`src/rtl/cpu_sequencer.sv`:
```
// Eight-phase fetch/decode/execute sequencer for the 8-bit accumulator CPU.
// Registers phase and halt on posedge; all strobes decode combinationally from them.
module cpu_sequencer #(
  parameter int unsigned OPC_W  = 3,
  parameter int unsigned NPHASE = 8
) (
  input  logic             clk,
  input  logic             rst,
  input  logic [OPC_W-1:0] opcode,
  input  logic             zero,
  input  logic             mem_ready,
  output logic             sel,
  output logic             rd,
  output logic             wr,
  output logic             ld_ir,
  output logic             ld_ac,
  output logic             inc_pc,
  output logic             ld_pc,
  output logic             data_e,
  output logic             halt,
  output logic [2:0]       phase
);

  localparam logic [2:0] PhInstAddr  = 3'd0;
  localparam logic [2:0] PhInstFetch = 3'd1;
  localparam logic [2:0] PhInstLoad  = 3'd2;
  localparam logic [2:0] PhIdle      = 3'd3;
  localparam logic [2:0] PhOpAddr    = 3'd4;
  localparam logic [2:0] PhOpFetch   = 3'd5;
  localparam logic [2:0] PhAluOp     = 3'd6;
  localparam logic [2:0] PhStore     = 3'd7;
  localparam logic [2:0] PhLast      = 3'(NPHASE - 1);

  localparam logic [OPC_W-1:0] OpHlt = OPC_W'(0);
  localparam logic [OPC_W-1:0] OpSkz = OPC_W'(1);
  localparam logic [OPC_W-1:0] OpAdd = OPC_W'(2);
  localparam logic [OPC_W-1:0] OpAnd = OPC_W'(3);
  localparam logic [OPC_W-1:0] OpXor = OPC_W'(4);
  localparam logic [OPC_W-1:0] OpLda = OPC_W'(5);
  localparam logic [OPC_W-1:0] OpSto = OPC_W'(6);
  localparam logic [OPC_W-1:0] OpJmp = OPC_W'(7);

  logic [2:0] phase_q, phase_d;
  logic       halt_q, halt_d;

  logic is_hlt, is_skz, is_sto, is_jmp, alu_op, wait_st;

  assign is_hlt = (opcode == OpHlt);
  assign is_skz = (opcode == OpSkz);
  assign is_sto = (opcode == OpSto);
  assign is_jmp = (opcode == OpJmp);
  assign alu_op = (opcode == OpAdd) || (opcode == OpAnd) ||
                  (opcode == OpXor) || (opcode == OpLda);

  // Memory-facing phases stall until the memory handshakes.
  assign wait_st = !mem_ready &&
                   ((phase_q == PhInstFetch) || (phase_q == PhOpFetch) ||
                    ((phase_q == PhStore) && is_sto));

  always_comb begin
    phase_d = phase_q;
    halt_d  = halt_q;
    if (!halt_q) begin
      if ((phase_q == PhOpAddr) && is_hlt) begin
        halt_d = 1'b1;
      end else if (!wait_st) begin
        phase_d = (phase_q == PhLast) ? PhInstAddr : phase_q + 3'd1;
      end
    end
  end

  always_ff @(posedge clk) begin
    if (rst) begin
      phase_q <= PhInstAddr;
      halt_q  <= 1'b0;
    end else begin
      phase_q <= phase_d;
      halt_q  <= halt_d;
    end
  end

  always_comb begin
    sel    = 1'b0;
    rd     = 1'b0;
    wr     = 1'b0;
    ld_ir  = 1'b0;
    ld_ac  = 1'b0;
    inc_pc = 1'b0;
    ld_pc  = 1'b0;
    data_e = 1'b0;
    if (!halt_q) begin
      unique case (phase_q)
        PhInstAddr: sel = 1'b1;
        PhInstFetch: begin
          sel = 1'b1;
          rd  = 1'b1;
        end
        PhInstLoad, PhIdle: begin
          sel   = 1'b1;
          rd    = 1'b1;
          ld_ir = 1'b1;
        end
        PhOpAddr:  inc_pc = 1'b1;
        PhOpFetch: rd = alu_op;
        PhAluOp: begin
          rd     = alu_op;
          inc_pc = is_skz && zero;
          ld_pc  = is_jmp;
          data_e = is_sto;
        end
        PhStore: begin
          rd     = alu_op;
          ld_ac  = alu_op;
          inc_pc = is_jmp;
          ld_pc  = is_jmp;
          data_e = is_sto;
          wr     = is_sto;
        end
        default: ;
      endcase
    end
  end

  assign halt  = halt_q;
  assign phase = phase_q;

endmodule
```
`config.mk`:
```
export PLATFORM = asap7
export DESIGN_NAME = cpu_sequencer
export DESIGN_NICKNAME = d
export VERILOG_FILES = /design/src/rtl/cpu_sequencer.sv
export SDC_FILE = /design/constraint.sdc
export NUM_CORES = 1
export LEC_CHECK = 0
export ABC_AREA = 0
export BUFFER_PORTS_ARGS = -buffer_cell BUFx2_ASAP7_75t_R
export CAP_MARGIN = 15
export CORE_AREA = 1 1 5.1 5.3
export CORNER = BC
export CTS_CLUSTER_SIZE = 14
export DETAILED_ROUTE_END_ITERATION = 10
export DIE_AREA = 0 0 6.1 6.3
export GPL_TIMING_DRIVEN = 1
export SETUP_SLACK_MARGIN = 15.0
export SYNTH_ARGS = -nofsm -noshare
export SYNTH_HDL_FRONTEND = slang
export SYNTH_SLANG_ARGS = --single-unit
```
`constraint.sdc`:
```
# times in ps, capacitances in fF
create_clock -name clk -period 385 [get_ports clk]
set_clock_uncertainty 10 [all_clocks]
set_input_delay 77 -clock clk [delete_from_list [all_inputs] [get_ports clk]]
set_output_delay 77 -clock clk [all_outputs]
set_load 2 [all_outputs]
```
Word-level counts from Yosys, hierarchy flattened
Index checks and enable logic that the tools add are counted.
{"block": "op_classes", "n_addsub": 1, "n_eq_ne": 14, "muxes": 19, "bitwise": 3, "n_reduce_logical": 18}
{"cell": "$eq A3 B3 Y1 const B", "n": 8}
{"cell": "$mux W1", "n": 16}
{"cell": "$eq A3 B2 Y1 const B", "n": 4}
{"cell": "$eq A3 B1 Y1 const B", "n": 2}
{"cell": "$logic_not A3 Y1", "n": 2}
{"cell": "$reduce_or A3 Y1", "n": 2}
{"cell": "$logic_or A1 B1 Y1", "n": 5}
{"cell": "$logic_and A1 B1 Y1", "n": 4}
{"cell": "$reduce_or A2 Y1", "n": 2}
{"cell": "$reduce_or A4 Y1", "n": 1}
{"cell": "$add A3 B1 Y3 const B", "n": 1}
{"cell": "$mux W3", "n": 1}
{"cell": "$not A1 Y1", "n": 3}
{"cell": "$pmux W1 S3", "n": 1}
{"cell": "$reduce_and A3 Y1", "n": 1}
{"cell": "$pmux W1 S2", "n": 1}
{"cell": "$logic_not A1 Y1", "n": 1}
{"block": "totals", "reg_bits": 4, "input_bits": 7, "output_inout_bits": 12, "elab_cells": 57}

Logic depth before layout (Yosys ltp)
Gate-level depths: netlist of the first run.
{"block": "depth", "depth_word": 6, "depth_mapped": 5, "mapped_depth_nobuf": 4}

Least setup slack after synthesis of the first run
OpenSTA, ideal clock, no wires.
{"block": "synth_path", "path_kind": "input -> output", "from": "input opcode[1]", "to": "output inc_pc", "arrival_ps": 136.5, "required_ps": 298.0, "setup_slack_ps": 161.5, "stages": 4, "path_buffers": 0, "path_cell_list": "NOR2x1 AND3x1 OA211x2 OA21x2"}
{"block": "synth_via", "elab_chain_len": 4, "elab_cells_between_ends": 5, "classes_between": "eq/ne: 2; mux: 2; reduce/logical: 1"}
{"item": "start: declaration", "line": "9", "rtl": "input logic [OPC_W-1:0] opcode,"}
{"item": "$eq A3 B1 Y1", "line": "49", "rtl": "assign is_skz = (opcode == OpSkz);"}
{"item": "$logic_and A1 B1 Y1", "line": "107", "rtl": "inc_pc = is_skz && zero;"}
{"item": "$pmux W1 S3 (*)", "line": "92", "rtl": "unique case (phase_q)"}
{"item": "$mux W1 (*)", "line": "91", "rtl": "if (!halt_q) begin"}
{"item": "end: declaration", "line": "17", "rtl": "output logic inc_pc,"}
Every way passes the cells marked *; elsewhere a longest branch is shown, timed or not.

Worst setup path after layout of the first run
{"block": "layout_path", "from": "register phase_q[1] (netlist: phase[1])", "to": "output inc_pc"}
{"block": "layout_via", "elab_chain_len": 3, "elab_cells_between_ends": 5, "classes_between": "eq/ne: 3; mux: 2"}
{"item": "start: declaration", "line": "43", "rtl": "logic [2:0] phase_q, phase_d;"}
{"item": "start signal: assignment", "line": "74", "rtl": "phase_q <= PhInstAddr;"}
{"item": "start signal: assignment", "line": "77", "rtl": "phase_q <= phase_d;"}
{"item": "$eq A3 B3 Y1", "line": "92"}
{"item": "$pmux W1 S3 (*)", "line": "92"}
{"item": "$mux W1 (*)", "line": "91"}
Marks and branches as above.

==> results of run 1 <==
worst max-delay path: stages (launching register included):
cell and delay (ps):
DFFHQNx1 63, NOR2x1 21, AND2x2 21, AND3x1 18, OA21x2 16, BUFx2 15
layer usage:
| layer | track usage (%) | wire length [um] | up-vias | part of all wire (%) |
|---|---|---|---|---|
| M1 | - | - | 192 | - |
| M6 | 0 | 0 | 0 | 0 |
| M5 | 3.591 | 13 | 0 | 13 |
| M3 | 5.207 | 41 | 22 | 40 |
| M4 | 1.835 | 10 | 16 | 9.8 |
| M2 | 6.762 | 37 | 208 | 36 |
| M7 | 0 | 0 | - | 0 |
final cells by class:
cell class | instances | area share (%)
clock buffer | 3 | 2.988
multi-input combinational | 33 | 45.82
tap | 30 | 11.95
timing repair buffer | 18 | 17.93
sequential | 4 | 15.94
inverter | 6 | 5.378
through the flow:
step	cell area (um2)	setup WS, ps
floorplan	5.293	161.5
global placement	7.100	130.6
detailed placement	7.100	129.9
CTS	7.319	119.2
global route	7.319	113.2
finish	7.319	119.2
synthesized netlist by cell type:
master / number / area (um2)
INVx3: 1 / 0.07290
NAND2x1: 1 / 0.08748
NOR2x2: 1 / 0.1458
DFFHQNx1: 4 / 1.166
AO21x2: 1 / 0.1021
BUFx6f: 2 / 0.2916
AOI21x1: 1 / 0.1166
OAI21x1: 1 / 0.1166
AND2x2: 7 / 0.6124
INVx8: 1 / 0.1458
AND4x1: 3 / 0.3062
INVx1: 4 / 0.1750
XOR2x2: 1 / 0.1604
AND3x1: 5 / 0.4374
BUFx3: 1 / 0.08748
OA21x2: 2 / 0.2041
NOR2x1: 3 / 0.2624
AOI211x1: 1 / 0.1750
OA211x2: 3 / 0.3499
AO21x1: 2 / 0.1750
AND3x2: 1 / 0.1021
kinds of logic (layout without fill, tap and decap cells):
group | Yosys count | count (layout) | share of synthesized area (%)
buf+inv | 9 | 27 | 14.60
xor+xnor | 1 | 1 | 3.030
simple gates | 21 | 21 | 36.91
flops | 4 | 4 | 22.04
compound gates | 11 | 11 | 23.42
worst min-delay path by stage:
stage / startpoint / end / depth (start not counted)
2_1_floorplan: phase[0] / phase[0] / 1
3_3_place_gp: phase[0] / phase[0] / 1
3_5_place_dp: phase[0] / phase[0] / 1
4_1_cts: phase[0] / phase[0] / 1
5_1_grt: phase[0] / phase[0] / 1
6_report: phase[0] / phase[0] / 1
sequential cells by signal, indices dropped and copies added (netlist names):
signal,count
halt,1
phase,3
where the power goes:
part           internal [W]  leakage [nW]  switching, W
clock network     0.0000102         0.130    0.00000619
registers         0.0000169         0.647    0.00000228
logic            0.00000748          3.73    0.00000632
==> results.md, run 1 <==
- CTS H-tree lvls: 1
- DR WL/cell: 1.085 um
- Critical path peak fanout: 6
- Power consumption: 0.00004937 W
- Peak supply drop: 1.877 mV
- Initial core utilization: 32.27%
- Postcts setup bufs: 0
- Req. time, crit path: 298 ps
- Synth Area per Inst: 0.1151 um2
- Multi-input logic area: 3.353 um2
- Yosys warnings: 1
- CTS tree: done
- Sequential standard cell area: about 1.2 um2
- Hold slack: roughly 44 ps
- Clk buf depth: 2
- Most frequent cells in the layout: 21 x BUFx2, 7 x AND2x2, 5 x AND3x1, 4 x INVx1, 4 x DFFHQNx1
- Final Routed Wirelength: 102 um
- Period Utilization, post-route: 69.05%
- Clock sink total: 4
- Setup crit start kind: flop
- PwrDens: 6746 nW/um2
- Count of cell types in the netlist: 21
- Largest net degree at the start of global routing: 11
- Max-slew violation count: 0
- Hold WC Path Type: reg -> reg
- Post-Syn Instances: 46
- Total negative slack: 0 ps
- Num CTS Buffers: 3
- Seq/Total Area, Yosys: 22.04%
- Clock Latency Late Sink: 25 ps
- DPL Wire Length: 86.20 um
- Max_cap viols: 0
- CP endpoint: inc_pc
- Max Freq: 3762 MHz
- Total track usage: about 3.4%
- Hold Vio Cnt, Final: 0
- Reg-to-Reg End: phase[2]
- Ports: 19
- Gpl congestion: 0.4573
- Post-Synthesis Net Count: 53
- Pre-antenna DRT Iters: 2
- Vias in the first global route: 433
- Worst Path Arrival: 179 ps
- Post_cts resized: 0
- Placed insts: 91
- Routed vias/inst: 4.660
- Crit path launch: phase[1]
- Via count: roughly 440
- RSZ-0062 raised after global routing: no
- Most common cell after layout, fill and taps aside: BUFx2
- Total gr overflow: 0
- Length in cells of the worst reg-to-reg path: 4
- Hold buffers post-CTS: 0
- Status: finished clean
- Violation count after the first detailed-route iteration: 11
- Die Span Y: around 6.3 um
- #FFs+latches synth: 4
- DIE WIDTH: 6.100 um
- Area grow syn2layout: 38.28%
- Leak Pwr: 4.512 nW
- Max-slew headroom: 77.66%
- First-pass GRT wire length: approximately 170 um
- Worst-path clk slew: 7 ps
- Fin util: 44.62%
- Root buf cell: BUFx2
- # port buffers: 18
- Residual DRC: 0
- Synthesized area: 5.293 um2
- Post-layout instance count excluding filler cells: 94
- Reg2Reg Setup Slack: 236 ps
- Num rows: 15
- Fillers: 93
- Share of layout cells above drive strength 1: 60.94%
- Critical path class: reg -> out
- Final #Nets: 73
- Setup crit end kind: primary output
- Worst Max-Slew Pin Slew: 71.49 ps
- Die area: 38.43 um2
- Fin crit period: 265.8 ps
- Final setup viols: 0
- RR Startpoint: phase[1]
- CORE AREA: between 15 and 20 um2
- Inserted Diodes: 0
- Routed Antenna Nets: 0
Note: power is estimated with default switching activity, not from simulation.
==> run 2, diff against run 1 <==
==> constraint.sdc (replaced) <==
# times in ps, capacitances in fF
create_clock -name clk -period 230 [get_ports clk]
set_clock_uncertainty 10 [all_clocks]
set_input_delay 46 -clock clk [delete_from_list [all_inputs] [get_ports clk]]
set_output_delay 46 -clock clk [all_outputs]
set_load 2 [all_outputs]
==> results.md, run 2 (synthesis gave the netlist of run 1 again) <==
- Status: finished clean
- Critical path class: reg -> out
- DIE WIDTH: 6.100 um (unchanged)
- Setup crit start kind: flop
- Fin crit period: ~210 ps
- Num CTS Buffers: 3 (unchanged)
- Hold slack: 20.06 ps (-24.34 ps)
- Hold buffers post-CTS: 0 (unchanged)
- Length in cells of the worst reg-to-reg path: 6 (+2)
- Die Span Y: 6.300 um (unchanged)
- Hold Vio Cnt, Final: 0 (unchanged)
- Gpl congestion: 0.4579 (+0.13%)
- Req. time, crit path: 174 ps (-124 ps)
- Worst Path Arrival: 154 ps (-25 ps)
- Hold WC Path Type: in -> reg
- Total track usage: 3.654% (+0.21 points)
- Slowest CP cell: DFFHQNx1
- Num rows: 15 (unchanged)
- Period Utilization, post-route: 91.17%
- Residual DRC: 0 (unchanged)
- Hold EP: phase[0]
- Share of layout cells above drive strength 1: 64.18% (+3.2 points)
- Total negative slack: 0 ps (unchanged)
- PwrDens: 11030 nW/um2 (+64%)
- Vias in the first global route: 476 (+9.9%)
- Hold path start: rst
- Initial core utilization: 32.27% (unchanged)
- Final setup viols: 0 (unchanged)
- Ports: 19 (unchanged)
- Routed vias/inst: 5.031 (+8.0%)
- First-pass GRT wire length: 181 um (+6.5%)
- # port buffers: 18 (unchanged)
- Most common cell after layout, fill and taps aside: BUFx2
- Max reg flops: 3 (unchanged)
- CORE AREA: 16.40 um2 (unchanged)
- Clk buf depth: 2 (unchanged)
- Die area: 38.43 um2 (unchanged)
- Max_cap viols: 0 (unchanged)
- Max-slew violation count: 0 (unchanged)
- Max Freq: 4769 MHz
- Worst Max-Slew Pin Slew: 54.97 ps (-16.53 ps)
- Total gr overflow: 0 (unchanged)
- Clock Latency Late Sink: 25 ps (about the same)
- Reg2Reg Setup Slack: 76 ps (-160 ps)
- Final #Nets: 76 (+4.1%)
- Setup crit end kind: primary output
- Area grow syn2layout: 44.62%
- Pre-antenna DRT Iters: 1 (-1)
- Reg-to-Reg End: halt
- Clock sink total: 4 (unchanged)
- Critical path peak fanout: 5 (-1)
- Leak Pwr: 5.113 nW (+13%)
- Routed Antenna Nets: 0 (unchanged)
- Inserted Diodes: 0 (unchanged)
- DR WL/cell: 1.155 um (+6.4%)
- RR Startpoint: phase[2]
- Most frequent cells in the layout: 21 x BUFx2, 7 x AND2x2, 5 x AND3x1, 4 x INVx1
- CTS tree: done
- Largest stage delay, worst path: 51 ps (-12 ps)
- Largest net degree at the start of global routing: 11 (unchanged)
- Cell chain of the critical path: INVx3 > AND2x2 > AND3x1 > OA21x2 > BUFx2
- Via count: 488 (+11%)
- Violation count after the first detailed-route iteration: 0 (-11)
- Peak supply drop: 2.491 mV (+33%)
- CTS H-tree lvls: 1 (unchanged)
- Worst-path clk slew: 7 ps (about the same)
- DPL Wire Length: 90.20 um (+4.6%)
- RSZ-0062 raised after global routing: no
- Root buf cell: BUFx2
- Max-slew headroom: 82.82% (+5.2 points)
- Hold depth: 2 (+1)
- Final Routed Wirelength: 112 um (+9.8%)
run 2: layout make-up:
cell class	count	area [um2]
Sequential cell	4	1.181
Tap cell	30	0.8748
Clock buffer	3	0.2187
Timing Repair Buffer	21	1.633
Multi-Input combinational cell	33	3.353
Inverter	6	0.3937
Fill cell	95	8.748
run 2: repair_timing:
action	4_1_cts	5_1_grt
setup buffers	2	0
resized for setup	1	0
setup endpoints to repair	2	0
run 2: through the flow:
stage	area, um2	power [W]	utilization (%)	setup slack [ps]	instances
after floorplan	5.293	0.00004873	-	57.04	46
after global placement	7.188	0.00005613	43.82	32.13	92
after detailed placement	7.188	0.00005620	43.82	31.39	92
after CTS	7.655	0.00008484	46.67	20.26	97
after global routing	7.655	0.00008698	46.67	15.74	97
final	7.655	0.00008446	46.67	20.31	97
run 2: worst max-delay path by stage:
stage          startpoint  endpoint  slack (ps)  cells after the start
2_1_floorplan    phase[1]    inc_pc          57                      5
3_3_place_gp     phase[2]    inc_pc          32                      5
3_5_place_dp     phase[2]    inc_pc          31                      5
4_1_cts          phase[0]    inc_pc          20                      5
5_1_grt          phase[0]    inc_pc          16                      5
6_report         phase[0]    inc_pc          20                      5
run 2: power breakdown:
group          internal, W  switching, W
logic            0.0000136     0.0000129
clock network    0.0000172     0.0000107
registers        0.0000283    0.00000179
run 2: per-layer routing:
| layer | vias up | wire (um) | track usage [%] |
|---|---|---|---|
| M1 | 199 | - | - |
| M2 | 245 | 36 | 6.339 |
| M3 | 27 | 51 | 6.672 |
| M4 | 17 | 10 | 1.720 |
| M5 | 0 | 13 | 3.373 |
| M6 | 0 | 0 | 0 |
| M7 | - | 0 | 0 |
run 2: worst max-delay path: cells and delay by family, from the launching register on:
| kind | cells | cell delay [ps] |
|---|---|---|
| buf+inv | 2 | 27 |
| flops | 1 | 51 |
| simple gates | 2 | 35 |
| compound gates | 1 | 16 |
==> run 3, diff against run 2 <==
--- a/config.mk
+++ b/config.mk
@@ -7,13 +7,14 @@
 export LEC_CHECK = 0
 export ABC_AREA = 0
 export BUFFER_PORTS_ARGS = -buffer_cell BUFx2_ASAP7_75t_R
-export CAP_MARGIN = 15
+export CAP_MARGIN = 20
 export CORE_AREA = 1 1 5.1 5.3
 export CORNER = BC
 export CTS_CLUSTER_SIZE = 14
 export DETAILED_ROUTE_END_ITERATION = 10
 export DIE_AREA = 0 0 6.1 6.3
 export GPL_TIMING_DRIVEN = 1
+export RECOVER_POWER = 25
 export SETUP_SLACK_MARGIN = 15.0
 export SYNTH_ARGS = -nofsm -noshare
 export SYNTH_HDL_FRONTEND = slang
==> results.md, run 3 (synthesis gave the netlist of run 1 again) <==
- Final #Nets: 76 (unchanged)
- Vias in the first global route: 476 (unchanged)
- Period Utilization, post-route: 91.13% (about the same)
- Fin util: 46.13% (-0.53 points)
- Gpl congestion: 0.4579 (unchanged)
- DPL Wire Length: 90.20 um (unchanged)
- Max-slew headroom: 82.77% (about the same)
- # port buffers: 18 (unchanged)
- Die Span Y: 6.300 um (unchanged)
- Hold WC Path Type: in -> reg
- Slowest CP cell: DFFHQNx2
- Worst-path clk slew: 7 ps (about the same)
- Worst Max-Slew Pin Slew: 55.12 ps (+0.1565 ps)
- CTS tree: done
- Hold Vio Cnt, Final: 0 (unchanged)
- Max_cap viols: 0 (unchanged)
- Fin area: 7.567 um2 (-1.1%)
- Worst path bufs/invs: 3 (+1)
- Reg2Reg Setup Slack: 68 ps (-8 ps)
- Most frequent cells in the layout: 23 x BUFx2, 7 x AND2x2, 5 x AND3x1, 4 x INVx1
- Critical path class: reg -> out
- Status: finished clean
- CTS H-tree lvls: 1 (unchanged)
- Final Routed Wirelength: 111 um (-0.89%)
- Setup crit start kind: flop
- Max Freq: 4771 MHz (about the same)
- Critical path peak fanout: 5 (unchanged)
- Max-slew violation count: 0 (unchanged)
- Most common cell on crit path: BUFx2
- Clock sink total: 4 (unchanged)
- Total negative slack: 0 ps (unchanged)
- CORE AREA: 16.40 um2 (unchanged)
- Fillers: 98 (+3.2%)
- Area grow syn2layout: 42.96%
- Leak Pwr: 4.868 nW (-4.8%)
- Cell chain of the critical path: BUFx2 > BUFx2 > AND2x2 > AND2x2 > BUFx2
- Total track usage: 3.654% (unchanged)
- Routed Antenna Nets: 0 (unchanged)
- PwrDens: 11090 nW/um2 (+0.53%)
- First-pass GRT wire length: 181 um (unchanged)
- Violation count after the first detailed-route iteration: 0 (unchanged)
- Die area: 38.43 um2 (unchanged)
- Share of layout cells above drive strength 1: 64.18% (unchanged)
- Root buf cell: BUFx2
- Routed vias/inst: 5.093 (+1.2%)
- DR WL/cell: 1.144 um (-0.89%)
- Power consumption: 0.00008394 W (-0.62%)
- DP Area: 7.188 um2 (unchanged)
- Via count: 494 (+1.2%)
- Most common cell after layout, fill and taps aside: BUFx2
- Total gr overflow: 0 (unchanged)
- Largest net degree at the start of global routing: 11 (unchanged)
- Final setup viols: 0 (unchanged)
- CP delay by family, top: buffers and inverters
- Pre-antenna DRT Iters: 1 (unchanged)
- Req. time, crit path: 174 ps (about the same)
- DIE WIDTH: 6.100 um (unchanged)
- Clock Latency Late Sink: 25 ps (about the same)
- Num CTS Buffers: 3 (unchanged)
- Largest stage delay, worst path: 42 ps (-8 ps)
- Setup crit end kind: primary output
- Peak supply drop: 2.486 mV (-0.20%)
- Num rows: 15 (unchanged)
- RSZ-0062 raised after global routing: no
- Initial core utilization: 32.27% (unchanged)
- Residual DRC: 0 (unchanged)
- Max reg flops: 3 (unchanged)
- Ports: 19 (unchanged)
- Worst Path Arrival: 154 ps (about the same)
- Fin crit period: 209.6 ps (-0.07660 ps)
- Inserted Diodes: 0 (unchanged)
- Clk buf depth: 2 (unchanged)
- Hold slack: 20.06 ps (unchanged)
## run 3: path summary, 6_finish.rpt
| kind | from | cells after the start | to |
|---|---|---|---|
| setup reg to reg | phase[2] | 6 | halt |
| hold reg to reg | phase[0] | 1 | phase[0] |
| hold / removal | rst | 2 | phase[0] |
| setup / recovery | phase[2] | 5 | ld_ir |
## run 3: worst register-to-register path: stages, from the launching register on
cell	delay [ps]
DFFHQNx2	42
BUFx2	18
BUFx2	20
NOR2x2	10
AND3x1	18
AO21x1	17
AND2x2	16
## run 3: metal layers
metal	track usage (%)	wire [um]	share of wire, %	up-vias
M1	-	-	-	199
M3	6.672	51	46	27
M6	0	0	0	0
M5	3.373	13	12	0
M7	0	0	0	-
M2	6.339	35	32	251
M4	1.720	10	9.0	17
## run 3: through the flow
step	cells	worst slack (ps)
finish	97	20.39
global route	97	15.74
CTS	97	20.26
detailed placement	92	31.39
global placement	92	32.13
floorplan	46	57.04
## run 3: what timing repair did
item / CTS / global route
setup buffers: 2 / 0
hold buffers: 0 / 0
resized for setup: 1 / 0
setup endpoints to repair: 2 / 0
## run 3: report_power, final
part | leakage (nW) | total (W) | internal [W] | switching, W
clock network | 0.130 | 0.0000278 | 0.0000172 | 0.0000107
registers | 0.692 | 0.0000300 | 0.0000283 | 0.00000175
logic | 4.05 | 0.0000261 | 0.0000132 | 0.0000129
total | 4.87 | 0.0000839 | 0.0000586 | 0.0000253
## run 3: final cells by class
cell class / instances / area [um2] / share of cell area, %
flip-flops and latches: 4 / 1.181 / 15.61
clock buffers: 3 / 0.2187 / 2.890
well taps: 30 / 0.8748 / 11.56
inverters: 6 / 0.3937 / 5.202
multi-input cells: 33 / 3.353 / 44.32
repair buffers: 21 / 1.545 / 20.42
